[config.mk]
export PLATFORM = asap7
export DESIGN_NAME = prores_bit_packer
export DESIGN_NICKNAME = d
export VERILOG_FILES = /design/src/rtl/prores_enc_pkg.sv /design/src/rtl/prores_bit_packer_outreg.sv /design/src/rtl/prores_bit_packer.sv
export SDC_FILE = /design/constraint.sdc
export NUM_CORES = 1
export LEC_CHECK = 0
export ABC_AREA = 1
export ABC_CLOCK_PERIOD_IN_PS = 1030
export BUFFER_PORTS_ARGS = -buffer_cell BUFx2_ASAP7_75t_R
export CAP_MARGIN = 10
export CORE_AREA = 1 1 21.1 23.3
export CORNER = TC
export DETAILED_ROUTE_END_ITERATION = 16
export DIE_AREA = 0 0 22.1 24.3
export PLACE_DENSITY = 0.47
export RECOVER_POWER = 50
export SYNTH_ARGS = -nofsm -noshare
export SYNTH_HDL_FRONTEND = slang
export SYNTH_HIERARCHICAL = 1
export SYNTH_MINIMUM_KEEP_SIZE = 0
export SYNTH_SLANG_ARGS = --single-unit
[constraint.sdc]
# times in ps, capacitances in fF
create_clock -name clk -period 1030 [get_ports clk]
set_input_delay 51.5 -clock clk [delete_from_list [all_inputs] [get_ports clk]]
set_output_delay 51.5 -clock clk [all_outputs]
set_load 2 [all_outputs]
[src/rtl/prores_enc_pkg.sv]
// prores_enc_pkg: shared constants and types for the ProRes
// entropy back end (codeword widths, bit packer states).
package prores_enc_pkg;

  localparam int WORD_W = 32;
  localparam int CODE_W = 24;
  localparam int LEN_W  = 6;
  localparam int ACC_W  = 64;

  typedef enum logic [1:0] {
    RUN,
    FLUSH,
    TAIL
  } packer_state_t;

endpackage

[src/rtl/prores_bit_packer_outreg.sv]
// prores_bit_packer_outreg: one-entry output slice holding a packed
// word, its last flag and byte count under valid/ready.
module prores_bit_packer_outreg #(
  parameter int W = prores_enc_pkg::WORD_W
) (
  input  logic         clk,
  input  logic         reset,
  input  logic         i_load,
  input  logic [W-1:0] i_data,
  input  logic         i_last,
  input  logic [2:0]   i_nbytes,
  input  logic         i_ready,
  output logic         o_valid,
  output logic [W-1:0] o_data,
  output logic         o_last,
  output logic [2:0]   o_nbytes
);

  // Load only when the top has found the slot free; hold while stalled.
  always_ff @(posedge clk) begin
    if (reset) begin
      o_valid  <= 1'b0;
      o_data   <= '0;
      o_last   <= 1'b0;
      o_nbytes <= '0;
    end else if (i_load) begin
      o_valid  <= 1'b1;
      o_data   <= i_data;
      o_last   <= i_last;
      o_nbytes <= i_nbytes;
    end else if (i_ready) begin
      o_valid  <= 1'b0;
    end
  end

endmodule

[src/rtl/prores_bit_packer.sv]
// prores_bit_packer: packs (code, len) pairs MSB-first into 32-bit words.
// Define PRORES_BIT_PACKER_BITCOUNT_EN to add the bit_count output.
module prores_bit_packer
  import prores_enc_pkg::packer_state_t;
  import prores_enc_pkg::RUN;
  import prores_enc_pkg::FLUSH;
  import prores_enc_pkg::TAIL;
  import prores_enc_pkg::ACC_W;
#(
  parameter int WORD_W = 32,
  parameter int CODE_W = 24,
  parameter int LEN_W  = 6
) (
  input  logic              clk,
  input  logic              reset,
  input  logic              in_valid,
  output logic              in_ready,
  input  logic [CODE_W-1:0] in_code,
  input  logic [LEN_W-1:0]  in_len,
  input  logic              in_flush,
  output logic              out_valid,
  input  logic              out_ready,
  output logic [WORD_W-1:0] out_data,
  output logic              out_last,
  output logic [2:0]        out_nbytes,
  output logic              flush_done
`ifdef PRORES_BIT_PACKER_BITCOUNT_EN
  ,
  output logic [31:0]       bit_count
`endif
);

  localparam int FILL_W = $clog2(ACC_W) + 1;
  localparam int SH_W   = FILL_W + 1;

  localparam logic [FILL_W-1:0] F_WORD  = FILL_W'(WORD_W);
  localparam logic [FILL_W-1:0] F_CODE  = FILL_W'(CODE_W);
  localparam logic [FILL_W-1:0] F_READY = FILL_W'(ACC_W - CODE_W);
  localparam logic [SH_W-1:0]   S_ACC   = SH_W'(ACC_W);

  packer_state_t      r_state;
  packer_state_t      w_state_n;
  logic [ACC_W-1:0]   r_acc;
  logic [FILL_W-1:0]  r_fill;
  logic               r_in_ready;
  logic               r_flush_done;

  logic [FILL_W-1:0]  w_len;
  logic [CODE_W-1:0]  w_code;
  logic [SH_W-1:0]    w_shamt;
  logic [ACC_W-1:0]   w_ins;
  logic [ACC_W-1:0]   w_sum_acc;
  logic [FILL_W-1:0]  w_sum_fill;
  logic               w_accept;
  logic               w_full;
  logic               w_out_free;
  logic               w_drain;
  logic               w_load;
  logic [WORD_W-1:0]  w_ld_data;
  logic               w_ld_last;
  logic [2:0]         w_ld_nb;
  logic               w_done;
  logic [ACC_W-1:0]   w_acc_n;
  logic [FILL_W-1:0]  w_fill_n;

  assign in_ready   = r_in_ready;
  assign flush_done = r_flush_done;

  // Clamp, mask and position the incoming code below the filled bits.
  always_comb begin
    w_accept = in_valid & r_in_ready;
    w_len    = (FILL_W'(in_len) > F_CODE) ? F_CODE : FILL_W'(in_len);
    w_code   = in_code & ~({CODE_W{1'b1}} << w_len);
    w_shamt  = S_ACC - SH_W'(r_fill) - SH_W'(w_len);
    w_ins    = ACC_W'(w_code) << w_shamt;
    w_sum_acc  = r_acc | (w_accept ? w_ins : '0);
    w_sum_fill = r_fill + (w_accept ? w_len : '0);
    w_full     = w_sum_fill >= F_WORD;
    w_out_free = ~out_valid | out_ready;
  end

  // Drain full words, sequence the flush and build the next acc state.
  always_comb begin
    w_state_n = r_state;
    w_drain   = w_full & w_out_free;
    w_load    = w_drain;
    w_ld_data = w_sum_acc[ACC_W-1 -: WORD_W];
    w_ld_last = 1'b0;
    w_ld_nb   = 3'd4;
    w_done    = 1'b0;
    w_acc_n   = w_drain ? (w_sum_acc << WORD_W) : w_sum_acc;
    w_fill_n  = w_drain ? (w_sum_fill - F_WORD) : w_sum_fill;
    unique case (r_state)
      RUN: begin
        if (in_flush & (w_accept | ~in_valid))
          w_state_n = FLUSH;
      end
      FLUSH: begin
        if (!w_full && w_out_free) begin
          if (r_fill != '0) begin
            w_load    = 1'b1;
            w_ld_last = 1'b1;
            w_ld_nb   = 3'((r_fill + FILL_W'(7)) >> 3);
            w_state_n = TAIL;
          end else begin
            w_done    = 1'b1;
            w_state_n = RUN;
          end
        end
      end
      TAIL: begin
        if (out_valid & out_ready) begin
          w_done    = 1'b1;
          w_acc_n   = '0;
          w_fill_n  = '0;
          w_state_n = RUN;
        end
      end
      default: w_state_n = RUN;
    endcase
  end

  // State, accumulator and the registered in_ready / flush_done.
  always_ff @(posedge clk) begin
    if (reset) begin
      r_state      <= RUN;
      r_acc        <= '0;
      r_fill       <= '0;
      r_in_ready   <= 1'b0;
      r_flush_done <= 1'b0;
    end else begin
      r_state      <= w_state_n;
      r_acc        <= w_acc_n;
      r_fill       <= w_fill_n;
      r_in_ready   <= (w_state_n == RUN) & (w_fill_n <= F_READY);
      r_flush_done <= w_done;
    end
  end

`ifdef PRORES_BIT_PACKER_BITCOUNT_EN
  logic [31:0] r_bit_count;

  assign bit_count = r_bit_count;

  // Count accepted code bits per slice; restart with each flush_done.
  always_ff @(posedge clk) begin
    if (reset)
      r_bit_count <= '0;
    else if (w_done)
      r_bit_count <= '0;
    else if (w_accept)
      r_bit_count <= r_bit_count + 32'(w_len);
  end
`endif

  prores_bit_packer_outreg #(
    .W(WORD_W)
  ) u_outreg (
    .clk      (clk),
    .reset    (reset),
    .i_load   (w_load),
    .i_data   (w_ld_data),
    .i_last   (w_ld_last),
    .i_nbytes (w_ld_nb),
    .i_ready  (out_ready),
    .o_valid  (out_valid),
    .o_data   (out_data),
    .o_last   (out_last),
    .o_nbytes (out_nbytes)
  );

endmodule

[asap7_excerpts/config.mk]
# Some lines of asap7/config.mk
# The design's config.mk overrides what is set with ?=.
export DONT_USE_CELLS          = *x1p*_ASAP7* *xp*_ASAP7*
export DONT_USE_CELLS          += SDF* ICG*
export PLACE_DENSITY ?= 0.60
export MIN_ROUTING_LAYER       ?= M2
export MIN_CLK_ROUTING_LAYER   ?= M4
export MAX_ROUTING_LAYER       ?= M7
[asap7_excerpts/tech.lef]
# Some lines of asap7/lef/asap7_tech_1x_201209.lef
LAYER M2
  TYPE ROUTING ;
  DIRECTION HORIZONTAL ;
  WIDTH 0.018 ;
  PITCH 0.045 0.036 ;
END M2
LAYER M3
  TYPE ROUTING ;
  DIRECTION VERTICAL ;
  PITCH 0.036 ;
  WIDTH 0.018 ;
END M3
LAYER M4
  TYPE ROUTING ;
  DIRECTION HORIZONTAL ;
  PITCH 0.048 ;
  WIDTH 0.024 ;
END M4
LAYER M5
  TYPE ROUTING ;
  DIRECTION VERTICAL ;
  PITCH 0.048 ;
  WIDTH 0.024 ;
END M5
LAYER M6
  TYPE ROUTING ;
  DIRECTION HORIZONTAL ;
  PITCH 0.064 ;
  WIDTH 0.032 ;
END M6
LAYER M7
  TYPE ROUTING ;
  DIRECTION VERTICAL ;
  PITCH 0.064 ;
  WIDTH 0.032 ;
  TYPE ROUTING ;
  DIRECTION VERTICAL ;
END M7
# Some lines of asap7/lef/asap7sc7p5t_28_R_1x_220121a.lef
SITE asap7sc7p5t
  CLASS CORE ;
  SIZE 0.054 BY 0.270 ;
END asap7sc7p5t
[asap7_excerpts/setRC.tcl]
# Some lines of asap7/setRC.tcl
# kohm/um and fF/um, for estimates until the routed wires are extracted.
set_layer_rc -layer M2 -resistance 4.62311E-02 -capacitance 1.84542E-01
set_layer_rc -layer M3 -resistance 3.63251E-02 -capacitance 1.53955E-01
set_layer_rc -layer M4 -resistance 2.03083E-02 -capacitance 1.89434E-01
set_layer_rc -layer M5 -resistance 1.93005E-02 -capacitance 1.71593E-01
set_layer_rc -layer M6 -resistance 1.18619E-02 -capacitance 1.76146E-01
set_layer_rc -layer M7 -resistance 1.25311E-02 -capacitance 1.47030E-01
set_wire_rc -signal -resistance 3.23151E-02 -capacitance 1.73323E-01
set_wire_rc -clock -resistance 5.13971E-02 -capacitance 1.44549E-01
[asap7_excerpts/cells.lib]
/* Parts of the Liberty data used for synthesis and timing (excerpt, values as in the source). It
   holds, for a selection of cell families, the type with the most total area after synthesis of run
   1. Some cells of the worst setup path after synthesis of run 1 are included. Some of that path's
   arcs have their delay table, with only the index points near the path's slews and loads. Further
   tables are examples, with their first few index points only. All files have the units and
   conditions of the first. Everything else is left out. */
/* asap7/lib/NLDM/asap7sc7p5t_AO_RVT_TT_nldm_211120.lib.gz */
library (asap7sc7p5t_AO_RVT_TT_nldm_211120) {
  delay_model : table_lookup;
  capacitive_load_unit (1,ff);
  leakage_power_unit : "1pW";
  time_unit : "1ps";
  voltage_unit : "1V";
  nom_temperature : 25;
  nom_voltage : 0.7;
  operating_conditions (PVT_0P7V_25C) {
    process : 1;
    temperature : 25;
    voltage : 0.7;
  }
  cell (AOI21x1_ASAP7_75t_R) {
    area : 0.11664;
    leakage_power () {
      value : 126.959;
    }
    pin (Y) {
      direction : output;
      function : "(!A1 * !B) + (!A2 * !B)";
    }
    pin (A1) {
      direction : input;
      capacitance : 1.11252;
    }
    pin (A2) {
      direction : input;
      capacitance : 0.963289;
    }
    pin (B) {
      direction : input;
      capacitance : 1.13437;
    }
  }
}
/* asap7/lib/NLDM/asap7sc7p5t_INVBUF_RVT_TT_nldm_220122.lib.gz */
library (asap7sc7p5t_INVBUF_RVT_TT_nldm_211120) {
  lu_table_template (delay_template_7x7_x1) {
    variable_1 : input_net_transition;
    variable_2 : total_output_net_capacitance;
  }
  cell (BUFx4f_ASAP7_75t_R) {
    area : 0.11664;
    pin (Y) {
      direction : output;
      function : "A";
      timing () {
        related_pin : "A";
        timing_sense : positive_unate;
        timing_type : combinational;
        cell_rise (delay_template_7x7_x1) {
          index_1 ("5, 10, 20");
          index_2 ("5.76, 11.52");
          values ( \
            "19.7201, 25.7617", \
            "21.4667, 27.5154", \
            "24.7324, 30.7449" \
          );
        }
      }
    }
    pin (A) {
      direction : input;
      capacitance : 1.00419;
    }
  }
}
/* asap7/lib/NLDM/asap7sc7p5t_OA_RVT_TT_nldm_211120.lib.gz */
library (asap7sc7p5t_OA_RVT_TT_nldm_211120) {
  power_lut_template (power_template_7x7_x1) {
    variable_1 : input_transition_time;
    variable_2 : total_output_net_capacitance;
  }
  cell (OAI21x1_ASAP7_75t_R) {
    area : 0.11664;
    leakage_power () {
      value : 140.085;
    }
    pin (Y) {
      direction : output;
      function : "(!A1 * !A2) + (!B)";
      internal_power () {
        related_pin : "B";
        when : "(!A1 * A2)";
        rise_power (power_template_7x7_x1) {
          index_1 ("5, 10, 20");
          index_2 ("0.72, 1.44");
          values ( \
            "0.340016, 0.343668", \
            "0.330112, 0.336726", \
            "0.325808, 0.327741" \
          );
        }
      }
    }
    pin (A1) {
      direction : input;
      capacitance : 1.1124;
    }
    pin (A2) {
      direction : input;
      capacitance : 0.952497;
    }
    pin (B) {
      direction : input;
      capacitance : 1.25069;
    }
  }
}
/* asap7/lib/NLDM/asap7sc7p5t_SEQ_RVT_TT_nldm_220123.lib */
library (asap7sc7p5t_SEQ_RVT_TT_nldm_220123) {
  power_lut_template (passive_power_template_7x1) {
    variable_1 : input_transition_time;
  }
  cell (DFFHQNx1_ASAP7_75t_R) {
    area : 0.2916;
    leakage_power () {
      value : 229.737;
    }
    pin (QN) {
      direction : output;
      function : "IQN";
    }
    pin (CLK) {
      direction : input;
      capacitance : 0.474736;
      internal_power () {
        when : "(!D * !QN)";
        fall_power (passive_power_template_7x1) {
          index_1 ("5, 10, 20");
          values ( \
            "0.573837, 0.570405, 0.564506" \
          );
        }
      }
    }
    pin (D) {
      direction : input;
      capacitance : 0.558822;
    }
    ff (IQN,IQNN) {
      clocked_on : "CLK";
      next_state : "!D";
    }
  }
}
/* asap7/lib/NLDM/asap7sc7p5t_SIMPLE_RVT_TT_nldm_211120.lib.gz */
library (asap7sc7p5t_SIMPLE_RVT_TT_nldm_211120) {
  lu_table_template (delay_template_7x7_x1) {
    variable_1 : input_net_transition;
    variable_2 : total_output_net_capacitance;
  }
  cell (AND2x2_ASAP7_75t_R) {
    area : 0.08748;
    pin (Y) {
      direction : output;
      function : "(A * B)";
      timing () {
        related_pin : "B";
        timing_sense : positive_unate;
        timing_type : combinational;
        cell_fall (delay_template_7x7_x1) {
          index_1 ("10, 20, 40");
          index_2 ("1.44, 2.88");
          values ( \
            "20.6979, 23.8095", \
            "24.3725, 27.4639", \
            "30.8326, 34.0313" \
          );
        }
      }
    }
    pin (A) {
      direction : input;
      capacitance : 0.483326;
    }
    pin (B) {
      direction : input;
      capacitance : 0.526322;
    }
  }
  cell (NAND2x1_ASAP7_75t_R) {
    area : 0.08748;
    pin (Y) {
      direction : output;
      function : "(!A) + (!B)";
      timing () {
        related_pin : "B";
        timing_sense : negative_unate;
        timing_type : combinational;
        cell_fall (delay_template_7x7_x1) {
          index_1 ("10, 20, 40");
          index_2 ("0.72, 1.44, 2.88");
          values ( \
            "8.14373, 10.2745, 14.4145", \
            "10.2158, 13.1088, 17.7457", \
            "12.9037, 16.8992, 23.1671" \
          );
        }
      }
    }
    pin (A) {
      direction : input;
      capacitance : 0.990183;
    }
    pin (B) {
      direction : input;
      capacitance : 0.990331;
    }
  }
  cell (NOR2x1_ASAP7_75t_R) {
    area : 0.08748;
    pin (Y) {
      direction : output;
      function : "(!A * !B)";
      timing () {
        related_pin : "A";
        timing_sense : negative_unate;
        timing_type : combinational;
        cell_fall (delay_template_7x7_x1) {
          index_1 ("5, 10, 20");
          index_2 ("0.72, 1.44");
          values ( \
            "8.83461, 11.2902", \
            "10.4794, 12.9493", \
            "13.661, 16.4268" \
          );
        }
      }
    }
    pin (A) {
      direction : input;
      capacitance : 1.00136;
    }
    pin (B) {
      direction : input;
      capacitance : 1.01718;
    }
  }
}
---- The excerpt's cells in the synthesized netlist of run 1 ----
cells by type
  library cell      count  area of all instances (µm²)
  DFFHQNx1          112    32.659
  OAI21x1           202    23.561
  AOI21x1           107    12.480
  NAND2x1           95     8.311
  NOR2x1            63     5.511
  AND2x2            58     5.074
  BUFx4f            6      0.700
  other types (32)  494    48.041
  total             1137   136.338

---- Worst setup path after synthesis of run 1, arc by arc ----
Ideal clock, no wire load.
start of the path
  path type ............................... input port to flip-flop
  input arrival ........................... 51.5 ps
arc by arc
  library cell    pins     edges         slew at the input (ps)  load capacitance (fF)  cell delay (ps)  output arrival (ps)
  BUFx4f          A -> Y   rise -> rise  0.0                     5.94                   18.2             69.7
  AOI21x1         A2 -> Y  rise -> fall  17.1                    3.85                   19.8             89.4
  INVx3           A -> Y   fall -> rise  29.6                    2.24                   13.2             102.6
  OAI21x1         B -> Y   rise -> fall  14.6                    3.88                   20.5             123.1
  NAND2x2         B -> Y   fall -> rise  30.2                    4.25                   23.0             146.1
  OR2x2           B -> Y   rise -> rise  27.1                    0.53                   22.8             168.9
  BUFx2           A -> Y   rise -> rise  8.0                     2.51                   20.7             189.6
  NOR2x1          B -> Y   rise -> fall  15.2                    0.57                   9.8              199.4
  AO21x1          B -> Y   fall -> fall  16.5                    1.54                   27.1             226.5
  AND2x2          B -> Y   fall -> fall  15.3                    1.21                   22.2             248.7
  INVx1           A -> Y   fall -> rise  9.3                     1.25                   10.6             259.3
  OAI21x1         B -> Y   rise -> fall  13.9                    2.00                   14.7             274.0
  [5 not listed]  -        -             -                       -                      -                -
  NOR2x1          A -> Y   rise -> fall  16.3                    1.17                   14.1             426.1
  INVx1           A -> Y   fall -> rise  15.0                    1.02                   11.5             437.6
  NOR2x1          B -> Y   rise -> fall  13.4                    1.78                   13.8             451.4
  INVx1           A -> Y   fall -> rise  20.7                    1.58                   16.0             467.5
  NOR2x1          B -> Y   rise -> fall  19.1                    2.61                   18.6             486.1
  INVx1           A -> Y   fall -> rise  24.9                    1.56                   17.1             503.2
  NAND2x1         B -> Y   rise -> fall  20.1                    2.34                   16.0             519.3
  BUFx12f         A -> Y   fall -> fall  21.0                    20.86                  27.5             546.8
  CKINVDCx16      A -> Y   fall -> rise  18.2                    14.15                  12.6             559.4
  BUFx12f         A -> Y   rise -> rise  14.0                    20.51                  24.3             583.7
  NOR2x2          B -> Y   rise -> fall  21.2                    1.93                   13.1             596.9
  NOR2x2          A -> Y   fall -> rise  15.0                    0.56                   10.2             607.1
at the end point
  arrival time ............................ 607.1 ps
  required time ........................... 1009.8 ps
  slack ................................... 402.7 ps

==> results of run 1 <==
[where the power goes]
| part | internal, W | switching (W) |
|---|---|---|
| clock network | 0.0000473 | 0.0000507 |
| logic | 0.000137 | 0.000307 |
| registers | 0.000171 | 0.00000884 |
[layout make-up]
type | count | area [um^2]
fillers | 2241 | 300.8
multi-input cells | 793 | 88.25
flip-flops and latches | 112 | 32.66
inverters | 160 | 7.625
repair buffers | 86 | 6.401
well taps | 164 | 4.782
clock buffers | 11 | 2.216
clock inverters | 5 | 0.8165
[cell families (layout without fill, tap and decap cells)]
| logic type | Yosys count | count (layout) | synth area share |
|---|---|---|---|
| xor gates and xnor gates | 11 | 11 | 0.01294 |
| and+or+nand+nor | 342 | 342 | 0.2551 |
| DFF | 112 | 112 | 0.2395 |
| adders and majority gates | 5 | 5 | 0.007486 |
| buffers and inverters | 232 | 262 | 0.1123 |
| AOI/OAI and AO/OA | 435 | 435 | 0.3727 |
[worst max-delay path by stage]
| stage | cells after the start | end | startpoint | slack (ps) |
|---|---|---|---|---|
| 2_1_floorplan | 29 | u_outreg/o_data[11] | in_len[3] | 403 |
| 3_3_place_gp | 23 | u_outreg/o_data[11] | in_valid | 253 |
| 3_5_place_dp | 23 | u_outreg/o_data[11] | in_valid | 243 |
| 4_1_cts | 21 | u_outreg/o_data[11] | in_ready | 267 |
| 5_1_grt | 21 | u_outreg/o_data[11] | in_ready | 222 |
| 6_report | 21 | u_outreg/o_data[11] | in_ready | 263 |
[stage by stage]
step | hold slack [ps] | cells | power, W
after floorplan | 46.21 | 1137 | 0.0005953
after global placement | 64.49 | 1315 | 0.0006354
after detailed placement | 64.68 | 1315 | 0.0006364
after global routing | 16.62 | 1331 | 0.0007568
final | 19.96 | 1331 | 0.0007222
after CTS | 17.33 | 1331 | 0.0007316
[state kept, by name, indices dropped and copies added, names as in the netlist]
name               cells
r_acc                 64
u_outreg/o_data       32
r_fill                 7
u_outreg/o_nbytes      3
r_state                2
flush_done             1
in_ready               1
u_outreg/o_last        1
u_outreg/o_valid       1
[synthesized netlist by cell type (4+ instances only)]
cell and number:
NAND3x1 9, AND2x2 58, OR3x1 8, INVx2 4, OA21x2 45, DFFHQNx1 112
OR2x2 21, BUFx12f 6, NOR2x1 63, XOR2x2 9, BUFx3 10, NOR2x2 59
NAND2x1 95, AOI211x1 33, BUFx4f 6, OAI21x1 202, BUFx2 36, AO21x1 41
INVx1 152, NOR3x1 4, BUFx6f 10, FAx1 5, AOI21x1 107, AND3x1 17
[critical path, delay by kind of cell (launching register included)]
family / cells / cell delay, ps
buffers and inverters: 6 / 186
XOR/XNOR: 1 / 48
adder cells (fa/ha/maj): 2 / 76
AO/OA/AOI/OAI: 4 / 97
AND/OR/NAND/NOR: 8 / 242
flip-flops: 1 / 58
[layer usage]
metal	wire length, um	global-route usage
M2	1378	0.1739
M3	1482	0.1388
M4	123	0.01435
M5	54	0.01427
M6	0	0
M7	0	0
==> impl_results.md, run 1 <==
- Status: finished, final reports clean
- Synth area leader: DFFHQNx1
- Cell count after synthesis: 1137
- Tmin final: between 700 and 800 ps
- CP Launch Type: register
- Core area: 443.6 um^2
- First-pass iteration count of the detailed router: 4
- CTS buffer count: 9
- Number of diodes: 0
- # DRC: 0
- Crit end category: register
- Crit Path Max Fanout: 36
- Seq/Total Area, Yosys: 0.2395
- DP HPWL: about 2400 um
- Rows: 82
- Input/output buffers: 73
- Nets@finish: 1202
- Synth top area cells: DFFHQNx1, OAI21x1, AOI21x1
- P_leak: 125.3 nW
- Hold Path Sink: u_outreg/o_valid
- Post-CTS Setup Inserts: 0
- TritonCTS clock tree: done
- Root Buffer: BUFx8
- Vias: between 9000 and 10000
- Syn. warnings: 33
- R2r worst-path depth: 21
- Worst path max stage delay: 77 ps
- Max_cap viols: 0
- Die area: 537.0 um^2
- Via density: ~6.9
- Post-synth net total: 1177
- Max Clk Rate: 1303 MHz
- Ys async rst share: 0
- Place WS: 242.9 ps
- Most common cell after layout, fill and taps aside: OAI21x1
- R2R setup slack: roughly 260 ps
- Setup repair after global routing missed its margin: no
- Routed WL: 3039 um
- Die Wd: approximately 22 um
- Vias in the first global route: 8462
- Peak supply drop: 2.192 mV
- H-tree Lvls: 3
- Grt ovf: 0
- Cell Chain, Critical Path: NOR2x1 > INVx1 > NOR2x1 > AO21x1 > AND2x2 > INVx1 > OAI21x1 > FAx1 > FAx1 > XNOR2x2 > AO21x1 > NOR2x1 > INVx1 > NOR2x1 > INVx1 > NOR2x1 > INVx1 > NAND2x1 > BUFx3 > OAI21x1 > NOR2x2
- RR Endpoint: u_outreg/o_data[11]
- Boundary Pins: 74
- Die Ht: 24.30 um
- Commonest non-fill, non-tap cells in the layout: OAI21x1, INVx1, DFFHQNx1
- Slew Viols, Final: 0
- Share of the synthesized area in the top cell type: 0.2395
- #FFs+latches synth: 112
- Worst skew pair latency: approximately 62 ps
- CP max-delay cell: BUFx3
- GRT Util Overall: 0.07033
- Post-DRT Antenna Nets: 0
- Crit path kind: register to register
- Required @ worst endpoint: 1077 ps
- Reg-to-Reg Start: in_ready
- First-pass GRT wire length: around 4700 um
- Post-Synthesis Cell Area: 136.3 um^2
- Top FF cell, synth: DFFHQNx1
- Cts repair resizes: 0
- Final setup violation count: 0
- Starting Density: 0.3074
- PwrDens: about 5000 nW/um^2
- Period utilization: 0.7448
- Hold path startpoint: out_ready
- DP Area: 140.0 um^2
- WP data arrival: 814 ps
- Worst Hold Class: input port to register
- Hold Violations, Final: 0
- Design Area, Final: 142.8 um^2
- Final Wtd Congestion: around 0.56
- Final worst setup slack: 262.8 ps
- Worst hold stages: 4
- CTS max path bufs: 2
- Setup Total Neg Slack: 0 ps
- Fraction of layout cells with a size suffix above 1: 0.2691
- Syn_area_per_cell: 0.1199 um^2
- WL/cell: 2.283 um
- CTS sink count: 112
- Layout area overhead: 4.705%
- Post-layout util: 0.3218
- Clk slew on worst S/H paths: 23 ps
- DRC marker count from the first detailed-route iteration: 138
- Hold buffers post-CTS: 0
- Layout Skew: 5.947 ps
- Largest net degree at the start of global routing: 46
- Slew @ Worst Pin: 245.0 ps
- Slew HR: 0.2343
- Netlist cell types: 39
Note: power is estimated with default switching activity, not from simulation.
==> run 2, diff against run 1 <==
- ABC_CLOCK_PERIOD_IN_PS: 1030 -> 760
- clock period: 1030 -> 760 ps (I/O delays scaled with it)
==> run 2 against run 1 <==
  * Sequential power rose by 36%
  * Critical path depth rose by 1
  * Routed wire length rose by 0.16%
  * Non-clock buffer count rose by 7
  * Largest power group unchanged
  * Highest routed layer unchanged
==> impl_results.md, run 2 (synthesis results as in run 1) <==
- Worst hold stages: 4 (unchanged)
- GRT Util Overall: 0.07081 (+0.0004779)
- Crit path kind: register to register
- P_leak: 127.9 nW (+2.0%)
- Largest net degree at the start of global routing: 54 (+17%)
- DP HPWL: 2409 um (-0.42%)
- First-pass GRT wire length: 4738 um (+0.47%)
- Input/output buffers: 73 (unchanged)
- Final Wtd Congestion: 0.5733 (+2.9%)
- Slew HR: 0.1051 (-0.1292)
- # DRC: 0 (unchanged)
- CTS max path bufs: 2 (unchanged)
- GR Layer Usage M3: 0.1427 (+0.003883)
- Max Clk Rate: 1480 MHz (+14%)
- Clk slew on worst S/H paths: 22 ps (about the same)
- Final non-filler cell total: 1338 (+0.53%)
- First-pass iteration count of the detailed router: 4 (unchanged)
- Crit end category: register
- Fraction of layout cells with a size suffix above 1: 0.2760 (+0.006914)
- Vias in the first global route: 8496 (+0.40%)
- CTS sink count: 112 (unchanged)
- WL/cell: 2.275 um (-0.36%)
- Die area: 537.0 um^2 (unchanged)
- Core area: 443.6 um^2 (unchanged)
- Global route hottest layer: M2
- Post-DRT Antenna Nets: 0 (unchanged)
- WHS: 5.005 ps (-14.96 ps)
- M4 layer usage reported by global route: 0.01610 (+0.001749)
- Boundary Pins: 74 (unchanged)
- Hold buffers post-CTS: 0 (unchanged)
- Tmin final: 675.7 ps (-91.44 ps)
- Largest regs: r_acc: 64 flops, u_outreg/o_data: 32 flops, r_fill: 7 flops
- Max_cap viols: 0 (unchanged)
- Reg-to-Reg Start: in_ready
- Peak supply drop: 2.533 mV (+16%)
- Worst skew pair latency: 61 ps (-2 ps)
- Starting Density: 0.3074 (unchanged)
- DRC marker count from the first detailed-route iteration: 183 (+33%)
- CTS buffer count: 9 (unchanged)
- Setup repair after global routing missed its margin: no
- PwrDens: 6894 nW/um^2 (+36%)
- Slew Viols, Final: 0 (unchanged)
- Worst Hold Class: input port to register
- Via density: 6.805 (-0.83%)
- Setup Total Neg Slack: 0 ps (unchanged)
- Max FFs per register: 64 (unchanged)
- Die Wd: 22.10 um (unchanged)
- Hold path startpoint: out_ready
- Crit Path Max Fanout: 37 (+2.8%)
- Hold Path Sink: u_outreg/o_valid
- Status: finished, final reports clean
- H-tree Lvls: 3 (unchanged)
- Cts repair resizes: 0 (unchanged)
- Grt M2 use: 0.1714 (-0.002571)
- Die Ht: 24.30 um (unchanged)
- Routed WL: 3044 um (+0.16%)
- Most common cell after layout, fill and taps aside: OAI21x1
- Nets@finish: 1209 (+0.58%)
- Hold Violations, Final: 0 (unchanged)
- Slew @ Worst Pin: 286.4 ps (+41.35 ps)
- Commonest non-fill, non-tap cells in the layout: OAI21x1, INVx1, DFFHQNx1
- CP Launch Type: register
- Vias: 9105 (-0.31%)
- Placed cell count: 1322 (+0.53%)
- Layout area overhead: 5.785%
- Root Buffer: BUFx8
- Rows: 82 (unchanged)
- Post-CTS Setup Inserts: 0 (unchanged)
- R2r worst-path depth: 22 (+4.8%)
- Largest Register: r_acc
- Grt ovf: 0 (unchanged)
- Final setup violation count: 0 (unchanged)
- RR Endpoint: u_outreg/o_data[11]
- Required @ worst endpoint: 807 ps (-269 ps)
- WP data arrival: 723 ps (-91 ps)
- Number of diodes: 0 (unchanged)
- Period utilization: 0.8891 (+0.1443)
- TritonCTS clock tree: done
- Layout Skew: 4.946 ps (-1.001 ps)
- R2R setup slack: 84 ps (-179 ps)
run 2: cell types whose count changed in the layout (fill, tap and decap cells not counted), moves of 2 or more:
| cell | delta |
|---|---|
| BUFx2 | -2 |
| BUFx3 | +4 |
| BUFx6f | +5 |
| INVx1 | -2 |
| INVx2 | +2 |
| INVx5 | -2 |
| INVx8 | -2 |
run 2: layout make-up:
class | count | area (um^2)
multi-input cells | 793 | 88.37
fillers | 2189 | 299.3
inverters | 160 | 7.655
clock buffers | 12 | 2.566
well taps | 164 | 4.782
clock inverters | 4 | 0.8602
flip-flops and latches | 112 | 32.66
repair buffers | 93 | 7.334
run 2: layer usage:
layer | share of wire | routed length, um
M2 | 0.45 | 1356
M3 | 0.49 | 1505
M4 | 0.043 | 132
M5 | 0.016 | 49
M6 | 0 | 0
M7 | 0 | 0
run 2: stage by stage:
step                cell area, um^2  utilization  total power, W  setup WS [ps]
global placement              140.9       0.3176       0.0008674          58.87
finish                        144.2       0.3252       0.0009943          84.25
CTS                           144.3       0.3254        0.001004          114.1
detailed placement            140.9       0.3176       0.0008682          51.97
floorplan                     136.3            -       0.0008067          146.2
global route                  144.2       0.3252        0.001038          60.74
run 2: worst max-delay path by stage:
stage / from / end / cells past startpoint
finish: in_ready / u_outreg/o_data[11] / 22
global route: in_ready / u_outreg/o_data[15] / 22
CTS: in_ready / u_outreg/o_data[16] / 21
detailed placement: in_len[5] / u_outreg/o_data[16] / 24
global placement: in_len[5] / u_outreg/o_data[16] / 24
floorplan: in_len[3] / u_outreg/o_data[11] / 29
run 2: where the power goes:
group	switching, W	internal [W]
logic	0.000420	0.000190
clock network	0.0000670	0.0000727
registers	0.0000119	0.000232
total	0.000499	0.000495
run 2: critical path, stage by stage, from the launching register on:
cell        delay [ps]
DFFHQNx1            59
NOR2x1              21
BUFx2               46
NAND2x1             37
XOR2x2              34
AND2x2              23
INVx1               11
OAI21x1             15
FAx1                37
FAx1                38
NAND2x1             24
XOR2x2              31
INVx1               13
NOR2x1              15
INVx1               12
NOR2x1              15
INVx1               17
NOR2x1              19
INVx1               18
NAND2x1             43
CKINVDCx16          34
NOR2x2              31
NOR2x2              14
==> run 3, diff against run 2 <==
- CORE_AREA: 1 1 21.1 23.3 -> 1 1 20.2 22.3
- DIE_AREA: 0 0 22.1 24.3 -> 0 0 21.2 23.3
- SYNTH_HIERARCHICAL: 1 -> unset
- SYNTH_MINIMUM_KEEP_SIZE: 0 -> unset
==> run 3 against run 2 <==
  * Routed wire length about the same
  * Combinational power decreased by 55%
  * Cell count decreased by 4.9%
  * Critical path depth decreased by 5
  * Fmax increased by 6.0%
  * Sequential share of layout area increased by 2.2 points
  * Die area decreased by 8.0%
  * Utilization increased by 0.055 points
  * Area after synthesis decreased by 9.2%
  * Sequential power decreased by 17%
  * Non-clock buffer count unchanged
  * Via count decreased by 2.4%
  * Largest cell class unchanged
  * Largest power group unchanged
  * Highest routed layer unchanged
==> impl_results.md, run 3 <==
- Status: finished, final reports clean
- Hold buffers post-CTS: 0 (unchanged)
- Tmin final: 637.4 ps (-38.31 ps)
- Vias: 8885 (-2.4%)
- Worst path max stage delay: 61 ps (+3 ps)
- CP max-delay cell: DFFHQNx1
- TritonCTS clock tree: done
- Die Wd: 21.20 um (-4.1%)
- DRC marker count from the first detailed-route iteration: 149 (-19%)
- Share of the synthesized area in the top cell type: 0.2638 (+0.02429)
- Root Buffer: BUFx4
- Die Ht: 23.30 um (-4.1%)
- Cell Chain, Critical Path: NOR2x1 > BUFx2 > AOI22x1 > FAx1 > FAx1 > FAx1 > XNOR2x2 > NOR2x1 > AND2x2 > INVx1 > NOR2x1 > INVx1 > NOR2x1 > NOR2x1 > BUFx2 > AO21x1 > AOI21x1
- Max Clk Rate: 1569 MHz (+6.0%)
- Slew @ Worst Pin: 274.1 ps (-12.31 ps)
- Seq/Total Area, Yosys: 0.2638 (+0.02429)
- WL/cell: 2.390 um (+5.0%)
- Max FFs per register: 64 (unchanged)
- CP Launch Type: register
- Required @ worst endpoint: 817 ps (+9 ps)
- Largest net degree at the start of global routing: 45 (-17%)
- Grt ovf: 0 (unchanged)
- Setup Total Neg Slack: 0 ps (unchanged)
- CTS buffer count: 9 (unchanged)
- Sw frac: 0.4489 (-0.05334)
- Routed WL: 3042 um (about the same)
- Place WS: 103.3 ps (+51.37 ps)
- Post-CTS Setup Inserts: 0 (unchanged)
- Top cell by count, worst path: NOR2x1
- Synth top area cells: DFFHQNx1, OAI21x1, AOI21x1
- Core area: 403.7 um^2 (-9.0%)
- Layout Skew: 6.977 ps (+2.031 ps)
- First-pass iteration count of the detailed router: 3 (-1)
- Clk slew on worst S/H paths: 35 ps (+13 ps)
- Syn. warnings: 1 (-97%)
- Max_cap viols: 0 (unchanged)
- First-pass GRT wire length: 4711 um (-0.57%)
- Nets@finish: 1153 (-4.6%)
- Filler Cells Inserted: 2068 (-5.5%)
- Switching power: 0.0002597 W (-48%)
- Commonest non-fill, non-tap cells in the layout: OAI21x1, INVx1, AOI21x1
- Power share of the clock group: 0.173 (+0.032)
- GRT Util Overall: 0.07598 (+0.005167)
- Setup repair after global routing missed its margin: no
- CTS max path bufs: 2 (unchanged)
- Combinational share of power: 0.478 (-0.136)
- Synth cell count leaders: OAI21x1, INVx1, AOI21x1, DFFHQNx1, NOR2x1
- Ys async rst share: 0 (unchanged)
- Worst Hold Class: input port to register
- DP HPWL: 2446 um (+1.5%)
- Worst skew pair latency: 72 ps (+12 ps)
- Slew Viols, Final: 0 (unchanged)
- Vias in the first global route: 8186 (-3.6%)
- Netlist cell types: 39 (unchanged)
- Number of diodes: 0 (unchanged)
- Die area: 494.0 um^2 (-8.0%)
- Storage element area: 32.66 um^2 (unchanged)
- Cell count after synthesis: 1072 (-5.7%)
- WP data arrival: 694 ps (-29 ps)
- Pwr Total: 0.0005785 W (-42%)
- #FFs+latches synth: 112 (unchanged)
- Final worst setup slack: 122.6 ps (+38.31 ps)
- Slew HR: 0.1436 (+0.03848)
- Post-synth net total: 1113 (-5.4%)
- Starting Density: 0.3066 (-0.0007685)
- Crit Path Max Fanout: 35 (-5.4%)
- Layout area overhead: 6.231%
- Rows: 78 (-4.9%)
- H-tree Lvls: 3 (unchanged)
- Most common cell after layout, fill and taps aside: OAI21x1
- Post-layout util: 0.3257 (+0.0005540)
- Largest Register: r_acc
- Post-Synthesis Cell Area: 123.8 um^2 (-9.2%)
- CTS sink count: 112 (unchanged)
- Area of the multi-input gates: 78.64 um^2 (-11%)
- Final Wtd Congestion: 0.5823 (+1.6%)
- Reg power frac: 0.349 (+0.104)
- Hold Violations, Final: 0 (unchanged)
- Synth area leader: DFFHQNx1
- Crit path kind: register to register
- # DRC: 0 (unchanged)
- Input/output buffers: 73 (unchanged)
- Cts repair resizes: 0 (unchanged)
- Largest regs: r_acc: 64 flops, u_outreg.o_data: 32 flops, r_fill: 7 flops
- Boundary Pins: 74 (unchanged)
- P_leak: 116.0 nW (-9.3%)
- Fraction of layout cells with a size suffix above 1: 0.2337 (-0.04232)
- Period utilization: 0.8387 (-0.05041)
- Peak supply drop: 1.385 mV (-45%)
- Crit end category: register
- Top FF cell, synth: DFFHQNx1
- Via density: 6.980 (+2.6%)
- Syn_area_per_cell: 0.1155 um^2 (-3.7%)
- PwrDens: 4400 nW/um^2 (-36%)
- Final setup violation count: 0 (unchanged)
- Most frequent cell after synthesis: OAI21x1
- Internal power: 0.0003187 W (-36%)
- Post-DRT Antenna Nets: 0 (unchanged)
==> run 3: changes by cell type after synthesis, sizes merged, moves of 19 or more <==
cell    delta
AOI211    -31
OR2       -21
OAI21     -19
OA21      +24
AO21      +29
NAND2     -38
==> run 3: kinds of logic (layout without fill, tap and decap cells) <==
| logic type | count (synthesis) | in the layout | share of synthesized area |
|---|---|---|---|
| AO/OA/AOI/OAI | 453 | 453 | 0.4040 |
| AND/OR/NAND/NOR | 277 | 277 | 0.2079 |
| buffers and inverters | 212 | 257 | 0.09882 |
| flip-flops | 112 | 112 | 0.2638 |
| XOR/XNOR | 12 | 12 | 0.01555 |
| adder cells (fa/ha/maj) | 6 | 6 | 0.009894 |
==> run 3: final timing paths <==
path | from | to | slack [ps] | cells after the start
max | in_ready | u_outreg.o_data[6] | 123 | 17
min | in_valid | r_state[0] | 11 | 5
max reg2reg | in_ready | u_outreg.o_data[6] | 123 | 17
min reg2reg | r_acc[60] | u_outreg.o_data[28] | 58 | 3
==> run 3: critical path: cells and delay by family (launching register included) <==
| kind | cells | cell delay [ps] |
|---|---|---|
| XOR/XNOR | 1 | 48 |
| flip-flops | 1 | 61 |
| buffers and inverters | 4 | 141 |
| AO/OA/AOI/OAI | 3 | 97 |
| adder cells (fa/ha/maj) | 3 | 128 |
| AND/OR/NAND/NOR | 6 | 120 |
==> run 3: layout make-up <==
type	count	area share
Sequential cell	112	0.2484
Inverter	148	0.05001
Tap cell	156	0.03459
Timing Repair Buffer	93	0.05378
Multi-Input combinational cell	748	0.5981
Clock buffer	10	0.008538
Clock inverter	6	0.006653
==> run 3: metrics by stage <==
stage,hold slack (ps),area (um^2),cells
5_1_grt,6.393,131.5,1273
4_1_cts,6.835,131.8,1273
3_5_place_dp,60.71,129.8,1257
6_report,11.10,131.5,1273
2_1_floorplan,56.83,123.8,1072
3_3_place_gp,60.73,129.8,1257
==> run 3: power groups by stage <==
| stage | Sequential (W) | Combinational, W | Clock, W |
|---|---|---|---|
| after global placement | 0.000210 | 0.000279 | 0 |
| after global routing | 0.000203 | 0.000292 | 0.000106 |
| final | 0.000202 | 0.000277 | 0.000100 |
| after CTS | 0.000202 | 0.000280 | 0.000102 |
| after floorplan | 0.000209 | 0.000241 | 0 |
| after detailed placement | 0.000210 | 0.000280 | 0 |
==> run 3: routing by layer <==
layer	part of all wire	GRT usage	vias up	wire (um)
M1	-	-	3597	-
M2	0.45	0.1858	5019	1381
M3	0.49	0.1551	238	1495
M4	0.040	0.01455	31	123
M5	0.013	0.01130	0	41
M6	0	0	0	0
M7	0	0	-	0
